### config.mk
export PLATFORM = ihp-sg13g2
export DESIGN_NAME = serial_frame_rx
export DESIGN_NICKNAME = d
export VERILOG_FILES = /design/src/rtl/serial_frame_pkg.sv /design/src/rtl/serial_frame_shift.sv /design/src/rtl/serial_frame_rx.sv
export SDC_FILE = /design/constraint.sdc
export NUM_CORES = 1
export LEC_CHECK = 0
export BUFFER_PORTS_ARGS = -buffer_cell sg13g2_buf_2
export CORE_MARGIN = 24
export CORE_UTILIZATION = 56
export DETAILED_ROUTE_END_ITERATION = 6
export GPL_TIMING_DRIVEN = 0
export PLACE_DENSITY = 0.8
export RECOVER_POWER = 50
export SLEW_MARGIN = 30
export SYNTH_ARGS = -nofsm -noshare
export SYNTH_HDL_FRONTEND = slang
export SYNTH_SLANG_ARGS = --single-unit
### constraint.sdc
create_clock -name clk -period 1.3 [get_ports clk]
set_input_delay 0.13 -clock clk [delete_from_list [all_inputs] [get_ports clk]]
set_output_delay 0.13 -clock clk [all_outputs]
set_load 0.02 [all_outputs]
### src/rtl/serial_frame_pkg.sv
// Shared types and constants for the serial frame receiver: FSM states,
// response codes and the bit-counter width helper.
package serial_frame_pkg;

    typedef enum logic {
        IDLE  = 1'b0,
        SHIFT = 1'b1
    } state_t;

    localparam logic [1:0] RSP_NONE = 2'b00;
    localparam logic [1:0] RSP_ACK  = 2'b01;
    localparam logic [1:0] RSP_NAK  = 2'b10;
    localparam logic [1:0] RSP_FRM  = 2'b11;

    localparam int DEFAULT_DATA_BITS = 8;

    // Counter must reach DATA_BITS itself, hence the +1.
    function automatic int cnt_width(input int data_bits);
        return $clog2(data_bits + 1);
    endfunction

endpackage

### src/rtl/serial_frame_shift.sv
// Payload shift register, bit counter and running even parity for one frame.
// The controlling FSM decides when a frame starts, shifts, or is cleared.
module serial_frame_shift
    import serial_frame_pkg::*;
#(
    parameter int DATA_BITS = DEFAULT_DATA_BITS,
    parameter int CW        = cnt_width(DEFAULT_DATA_BITS)
) (
    input  logic                 clk,
    input  logic                 reset,
    input  logic                 start,
    input  logic                 shift_en,
    input  logic                 clear,
    input  logic                 bit_in,
    output logic [DATA_BITS-1:0] data,
    output logic [CW-1:0]        cnt,
    output logic                 parity
);

    logic [DATA_BITS-1:0] data_q, data_d;
    logic [CW-1:0]        cnt_q, cnt_d;
    logic                 parity_q, parity_d;

    // Start loads bit 0 directly so a frame can begin on any cycle,
    // including the one right after a previous frame's parity bit.
    always_comb begin
        data_d   = data_q;
        cnt_d    = cnt_q;
        parity_d = parity_q;
        if (clear) begin
            data_d   = '0;
            cnt_d    = '0;
            parity_d = 1'b0;
        end else if (start) begin
            data_d   = DATA_BITS'(bit_in);
            cnt_d    = CW'(1);
            parity_d = bit_in;
        end else if (shift_en) begin
            data_d   = data_q | (DATA_BITS'(bit_in) << cnt_q);
            cnt_d    = cnt_q + CW'(1);
            parity_d = parity_q ^ bit_in;
        end
    end

    always_ff @(posedge clk) begin
        if (reset) begin
            data_q   <= '0;
            cnt_q    <= '0;
            parity_q <= 1'b0;
        end else begin
            data_q   <= data_d;
            cnt_q    <= cnt_d;
            parity_q <= parity_d;
        end
    end

    assign data   = data_q;
    assign cnt    = cnt_q;
    assign parity = parity_q;

endmodule

### src/rtl/serial_frame_rx.sv
// Serial frame receiver: strobed LSB-first payload plus even parity, with
// registered ack/nak/framing response, last-good-payload hold and error count.
module serial_frame_rx
    import serial_frame_pkg::*;
#(
    parameter int DATA_BITS = DEFAULT_DATA_BITS,
    parameter int ERR_W     = 8
) (
    input  logic                 clk,
    input  logic                 reset,
    input  logic [1:0]           io_in,
    output logic [1:0]           io_out,
    output logic [DATA_BITS-1:0] rx_data,
    output logic                 rx_valid,
    output logic [ERR_W-1:0]     err_cnt
);

    localparam int             CW       = cnt_width(DATA_BITS);
    localparam logic [CW-1:0]  LAST_CNT = CW'(DATA_BITS);

    state_t               state_q, state_d;
    logic [1:0]           rsp_q, rsp_d;
    logic [DATA_BITS-1:0] rx_data_q, rx_data_d;
    logic                 rx_valid_q, rx_valid_d;
    logic [ERR_W-1:0]     err_cnt_q, err_cnt_d;

    logic                 sh_start, sh_shift_en, sh_clear, err_inc;
    logic [DATA_BITS-1:0] sh_data;
    logic [CW-1:0]        sh_cnt;
    logic                 sh_parity;

    logic                 strobe, bit_in;
    assign bit_in = io_in[0];
    assign strobe = io_in[1];

    serial_frame_shift #(
        .DATA_BITS (DATA_BITS),
        .CW        (CW)
    ) u_shift (
        .clk      (clk),
        .reset    (reset),
        .start    (sh_start),
        .shift_en (sh_shift_en),
        .clear    (sh_clear),
        .bit_in   (bit_in),
        .data     (sh_data),
        .cnt      (sh_cnt),
        .parity   (sh_parity)
    );

    // Completing or aborting a frame always returns to IDLE; a strobe in the
    // following cycle then starts the next frame with no gap.
    always_comb begin
        state_d     = state_q;
        rsp_d       = RSP_NONE;
        rx_valid_d  = 1'b0;
        rx_data_d   = rx_data_q;
        sh_start    = 1'b0;
        sh_shift_en = 1'b0;
        sh_clear    = 1'b0;
        err_inc     = 1'b0;
        unique case (state_q)
            IDLE: begin
                if (strobe) begin
                    sh_start = 1'b1;
                    state_d  = SHIFT;
                end
            end
            SHIFT: begin
                if (!strobe) begin
                    rsp_d    = RSP_FRM;
                    err_inc  = 1'b1;
                    sh_clear = 1'b1;
                    state_d  = IDLE;
                end else if (sh_cnt < LAST_CNT) begin
                    sh_shift_en = 1'b1;
                end else begin
                    if ((sh_parity ^ bit_in) == 1'b0) begin
                        rsp_d      = RSP_ACK;
                        rx_valid_d = 1'b1;
                        rx_data_d  = sh_data;
                    end else begin
                        rsp_d   = RSP_NAK;
                        err_inc = 1'b1;
                    end
                    sh_clear = 1'b1;
                    state_d  = IDLE;
                end
            end
            default: state_d = IDLE;
        endcase
    end

    always_comb begin
        err_cnt_d = err_cnt_q;
        if (err_inc && (err_cnt_q != '1)) begin
            err_cnt_d = err_cnt_q + ERR_W'(1);
        end
    end

    always_ff @(posedge clk) begin
        if (reset) begin
            state_q    <= IDLE;
            rsp_q      <= RSP_NONE;
            rx_data_q  <= '0;
            rx_valid_q <= 1'b0;
            err_cnt_q  <= '0;
        end else begin
            state_q    <= state_d;
            rsp_q      <= rsp_d;
            rx_data_q  <= rx_data_d;
            rx_valid_q <= rx_valid_d;
            err_cnt_q  <= err_cnt_d;
        end
    end

    assign io_out   = rsp_q;
    assign rx_data  = rx_data_q;
    assign rx_valid = rx_valid_q;
    assign err_cnt  = err_cnt_q;

endmodule

==> impl_metrics.toml, run 1 <==
[die]
rows = 18
coreArea_sq_um = 4900
initial_core_util_pct = 59.7
fp.dieW_um = 120
ios = 23
dieArea_sq_um = 14500
tap-cell-count = 0
die_h_um = 120

[cts]
cts_buffers = 9
cts_tree = "built"
cts.htree.levels = 3
holdBufCountCts = 0
path_clk_slew_ns = 0.04
clk_path_buf_depth = 2
clkLatencyLatePin_ns = 0.22
root_buffer = "buf_4"
cts.sinks = 33

[critical_path]
worstSetupEndpointType = "flop"
worstPathRequired_ns = 1.37
crit_path_max_fanout = 8
setup.worst_path.start = "state_q"
rrSetupSlack_ns = 0.07
reg2reg_to = "err_cnt[6]"
worst-endpoint-arrival_ns = 1.31
r2r-start = "state_q"
ff2ff_path_depth = 8
critPathLaunchType = "flop"
crit_type = "reg2reg"

[job]
maxCapViolations = 0

[layout]
final_net_count = 238
seqCellArea_sq_um = 1620
fin_area_sq_um = 3540
antenna_cells = 0
multi_input_area_sq_um = 1090
nFillCells = 246
syn_to_final_growth_pct = 21.0
layout-drive-gt1-share_pct = 9.21

[power]
power.leakage_nw = 98.1
powerDensity_nw_per_um2 = 561
irDropWorstVdd_v = 0.00329

[global_route]
antenna_found_initial = 0
grt_pass1_wl_mm = 7.88
overflow = 0
first_global_vias = 1275
grt.total_usage_pct = 5.09
grt_max_degree = 9

[placed_design]
dpl-instance-area_sq_um = 3390
hpwl_mm = 3.81
gp_congestion = 0.524
dp_slack_ns = -0.0175
io_buffers = 19

[logic_synthesis]
synth_compound_area_share_pct = 10.1
yosysTopAreaCell = "dfrbpq_1"
netlist_area_sq_um = 2920
synthSimpleGateAreaFrac_pct = 20.9
synth.top_cell.area_share_pct = 55.3
synthDistinctLibCells = 27
synth_area_leaders = "dfrbpq_1 55%, a21oi_1 5.6%, nor2_1 5.0%"
netlist_instances = 163
synth-xor-area-share_pct = 1.99
ys_seq_area_share_pct = 55.3
ys_seq_elements = 33
synth_comb_area_leader = "simple AND/OR/NAND/NOR gates"
avgSynthCellArea_sq_um = 17.9
muxShareOfSynthArea_pct = 4.35
yosysWarnings = 1

[routing]
finalWirelength_mm = 4.72
wire_per_inst_um = 19.8
drtPass1Iterations = 4
vias = 1256
route.antenna.remaining_nets = 0
drc = 0
first_iter_violations = 68
via_per_inst = 5.26

[status]
status = "finished, final reports clean"

[timing]
relSlewSlack_pct = 91.8
finalSetupViolations = 0
drv_fanout = 0
worst_pin_slew_ns = 0.204
min_period_over_period_pct = 94.7
period_minus_slack_ns = 1.23
setup_ws_ns = 0.0685
grt_setup_unrepaired = "no"
fmax_mhz = 812
skew_ns = 0.00221
maxSlewViolCount = 0
hold_violations = 0

[worst_hold_path]
min_to = "u_shift.data[3]"
min_path_type = "in2reg"
min_from = "io_in[0]"
hold_depth = 3
==> synth_stat cells <==
cell type  count
nand3b_1       2
nand2b_1       4
nor3_1         9
nand2_1        7
dfrbpq_1      33
xor2_1         2
and3_1         4
buf_8          3
a21oi_1       18
nor2b_1        3
and4_1         2
xnor2_1        2
a22oi_1        1
a221oi_1       5
nand4_1        3
buf_4          4
o21ai_1        4
buf_1          2
mux2_1         7
a21o_1         1
or2_2          1
inv_1         12
nor2_1        20
tiehi          1
and2_1        11
nor2_2         1
nand3_1        1
==> critical path, stage by stage (launching register included) <==
cell and delay (ns):
dfrbpq_1 0.18, buf_4 0.09, buf_2 0.11, and2_1 0.13
a21o_1 0.14, buf_8 0.08, buf_2 0.11, nand3_1 0.11
a221oi_1 0.15
==> flip-flops by register name, indices dropped and copies added, names as in the netlist <==
name	flops
err_cnt	8
rx_data	8
u_shift.data	8
u_shift.cnt	4
io_out	2
rx_valid	1
state_q	1
u_shift.parity	1
==> worst max-delay path by stage <==
| stage | endpoint | depth (start not counted) |
|---|---|---|
| 6_report | err_cnt[6] | 8 |
| 2_1_floorplan | err_cnt[1] | 4 |
| 5_1_grt | err_cnt[7] | 8 |
| 3_3_place_gp | err_cnt[1] | 4 |
| 4_1_cts | err_cnt[6] | 8 |
| 3_5_place_dp | err_cnt[6] | 8 |
==> metrics by stage <==
stage          util [%]  total power, mW  hold slack, ns  instances  TNS [ns]
2_1_floorplan         -             1.47           0.261        195         0
3_3_place_gp       67.9             1.48           0.272        214         0
3_5_place_dp       69.1             1.49           0.276        222   -0.0334
4_1_cts            72.6             2.00           0.103        238         0
5_1_grt            72.2             2.07          0.0988        239         0
6_report           72.2             1.98           0.114        239         0
==> final cells by class <==
cell class / instances / share of cell area (%)
Sequential cell: 33 / 45.7
Multi-Input combinational cell: 108 / 30.9
Tie cell: 33 / 6.77
Timing Repair Buffer: 28 / 5.90
Buffer: 9 / 4.05
Clock buffer: 9 / 3.69
Inverter: 12 / 1.85
Clock inverter: 7 / 1.08
==> repair_timing <==
item,CTS,global route
hold endpoints to repair,0,0
setup buffers,0,1
pin swaps,0,1
gates resized for setup,1,3
endpoints found under the setup margin,3,15
==> cells by family after synthesis <==
kind of cell / after synthesis
buf+inv: 21
simple gates: 68
xor+xnor: 4
compound gates: 29
flops: 33
other cells: 1
mux: 7
==> cells in the final DEF, fill, tap and decap left out, types with 3 or more instances in the layout <==
cell type	synthesis	final
buf_2	0	3
a221oi_1	5	5
inv_1	12	19
nand4_1	3	3
a21oi_1	18	18
buf_8	3	3
nand2b_1	4	4
and2_1	11	11
nor2_1	20	20
tiehi	1	33
buf_4	4	13
nor3_1	9	9
o21ai_1	4	4
buf_1	2	27
and3_1	4	4
dfrbpq_1	33	33
mux2_1	7	7
nand2_1	7	7
==> routing by layer <==
layer / vias up / share of wire, % / routed length [um] / track usage (%)
Metal5: - / 0 / 0 / 0
Metal4: 0 / 2.5 / 116 / 0
Metal3: 20 / 44 / 2070 / 7.92
Metal2: 543 / 54 / 2540 / 13.0
Metal1: 693 / - / - / -
==> where the power goes <==
| group | total, mW | internal, mW | switching (mW) |
|---|---|---|---|
| logic | 0.0844 | 0.0324 | 0.0519 |
| clock network | 0.505 | 0.269 | 0.236 |
| registers | 1.39 | 1.39 | 0.00851 |
| total | 1.98 | 1.69 | 0.296 |
Note: power is estimated with default switching activity, not from simulation.
==> inputs of run 2 (changes only) <==
--- a/config.mk
+++ b/config.mk
@@ -6,11 +6,13 @@
 export NUM_CORES = 1
 export LEC_CHECK = 0
 export BUFFER_PORTS_ARGS = -buffer_cell sg13g2_buf_2
+export CELL_PAD_IN_SITES_DETAIL_PLACEMENT = 0
+export CELL_PAD_IN_SITES_GLOBAL_PLACEMENT = 2
 export CORE_MARGIN = 24
-export CORE_UTILIZATION = 56
+export CORE_UTILIZATION = 39
 export DETAILED_ROUTE_END_ITERATION = 6
 export GPL_TIMING_DRIVEN = 0
-export PLACE_DENSITY = 0.8
+export PLACE_DENSITY_LB_ADDON = 0.1
 export RECOVER_POWER = 50
 export SLEW_MARGIN = 30
 export SYNTH_ARGS = -nofsm -noshare
==> impl_metrics.toml, run 2 (same netlist as run 1, synthesis figures left out) <==
[layout]
layout-drive-gt1-share_pct = 9.62
nFillCells = 448
layout_common_cells = "33 x dfrbpq_1, 33 x tiehi, 25 x buf_1"
antenna_cells = 0
utilization_pct = 49.3
final_net_count = 238
syn_to_final_growth_pct = 21.2

[cts]
cts.htree.levels = 3
clk_path_buf_depth = 2
cts_buffers = 9
clkLatencyLatePin_ns = 0.22
path_clk_slew_ns = 0.04
cts_tree = "built"
holdBufCountCts = 0
root_buffer = "buf_4"
cts.sinks = 33

[timing]
relSlewSlack_pct = 91.9
period_minus_slack_ns = 1.18
drv_fanout = 0
maxSlewViolCount = 0
grt_setup_unrepaired = "no"
worst_pin_slew_ns = 0.204
fmax_mhz = 846
fin_setup_tns_ns = 0
min_period_over_period_pct = 90.9
finalSetupViolations = 0
skew_ns = 0.00367
hold_violations = 0

[global_route]
overflow = 0
antenna_found_initial = 0
grt_max_degree = 9
grt.total_usage_pct = 4.33
first_global_vias = 1280
grt_pass1_wl_mm = 8.47

[routing]
drtPass1Iterations = 4
drc = 0
routed.top_layer = "Metal4"
finalWirelength_mm = 5.09
wl_metal2_mm = 3.00
wire_per_inst_um = 21.3
wl_metal3_mm = 2.04
route.antenna.remaining_nets = 0
first_iter_violations = 109
vias = 1256
via_per_inst = 5.26
wl_metal4_um = 52

[placed_design]
io_buffers = 19
hpwl_mm = 3.87
gp_congestion = 0.494

[critical_path]
crit_type = "reg2reg"
worstPathRequired_ns = 1.39
crit_path_max_fanout = 8
worstSetupEndpointType = "flop"
worst-endpoint-arrival_ns = 1.27
ff2ff_path_depth = 8
setup.worst_path.start = "state_q"
rrSetupSlack_ns = 0.12
crit_end = "err_cnt[7]"
r2r-start = "state_q"
reg2reg_to = "err_cnt[7]"
critPathLaunchType = "flop"

[power]
irDropWorstVdd_v = 0.00264
powerDensity_nw_per_um2 = 565
power.leakage_nw = 237

[die]
dieArea_sq_um = 18100
fp.dieW_um = 135
rows = 22
initial_core_util_pct = 40.7
die_h_um = 135
coreArea_sq_um = 7190
ios = 23
tap-cell-count = 0

[worst_hold_path]
min_path_type = "in2reg"

[status]
status = "finished, final reports clean"

[job]
maxCapViolations = 0
==> run 2: cell count changes in the layout (fill, tap and decap cells not counted) <==
cell     previous run  this run
nor2b_2             1         0
buf_4              13        14
nor2b_1             2         3
buf_1              27        25
buf_2               3         4
==> run 2: layer usage <==
layer,vias to the layer above,global-route usage [%]
Metal4,0,0
Metal5,-,0
Metal1,696,-
Metal2,543,11.7
Metal3,17,6.22
==> run 2: final cells by class <==
class | instances | area (sq um) | area share (%)
clock inverters | 7 | 38.1 | 1.08
clock buffers | 9 | 131 | 3.69
plain buffers | 9 | 143 | 4.05
repair buffers | 28 | 218 | 6.15
inverters | 12 | 65.3 | 1.84
flip-flops and latches | 33 | 1620 | 45.6
tie cells | 33 | 240 | 6.76
multi-input cells | 108 | 1090 | 30.8
==> run 2: worst min path at each step <==
stage / start / end / slack (ns) / cells after the start
after floorplan: u_shift.data[1] / u_shift.data[1] / 0.26 / 2
after global placement: u_shift.data[4] / u_shift.data[4] / 0.27 / 2
after detailed placement: u_shift.data[7] / u_shift.data[7] / 0.28 / 2
after CTS: io_in[0] / u_shift.data[3] / 0.11 / 3
after global routing: io_in[0] / u_shift.data[3] / 0.11 / 3
final: io_in[0] / u_shift.data[3] / 0.11 / 3
==> run 2: metrics by stage <==
stage	setup slack, ns	power (mW)	hold slack, ns	instance area [sq um]	instances
3_5_place_dp	0.0204	1.49	0.277	3390	222
5_1_grt	0.00898	2.09	0.110	3540	239
3_3_place_gp	0.290	1.49	0.274	3330	214
2_1_floorplan	0.343	1.47	0.261	3160	195
6_report	0.118	2.00	0.113	3540	239
4_1_cts	0.00619	2.02	0.108	3560	238
==> run 2: what timing repair did <==
action                                 CTS  global route
endpoints found under the hold margin    0             0
gates resized for setup                  1             3
setup buffers                            0             1
pin swaps                                0             0
setup endpoints to repair                1            23
==> run 2: power by group <==
part / switching, mW / internal, mW / total, mW
clock network: 0.252 / 0.269 / 0.521
registers: 0.00825 / 1.38 / 1.39
logic: 0.0542 / 0.0327 / 0.0869
total: 0.314 / 1.69 / 2.00
==> run 2: worst max-delay path: stages (launching register included) <==
cell,delay (ns)
dfrbpq_1,0.18
buf_4,0.09
buf_2,0.11
and2_1,0.13
a21o_1,0.13
buf_8,0.08
buf_2,0.11
nand4_1,0.12
a21oi_1,0.10
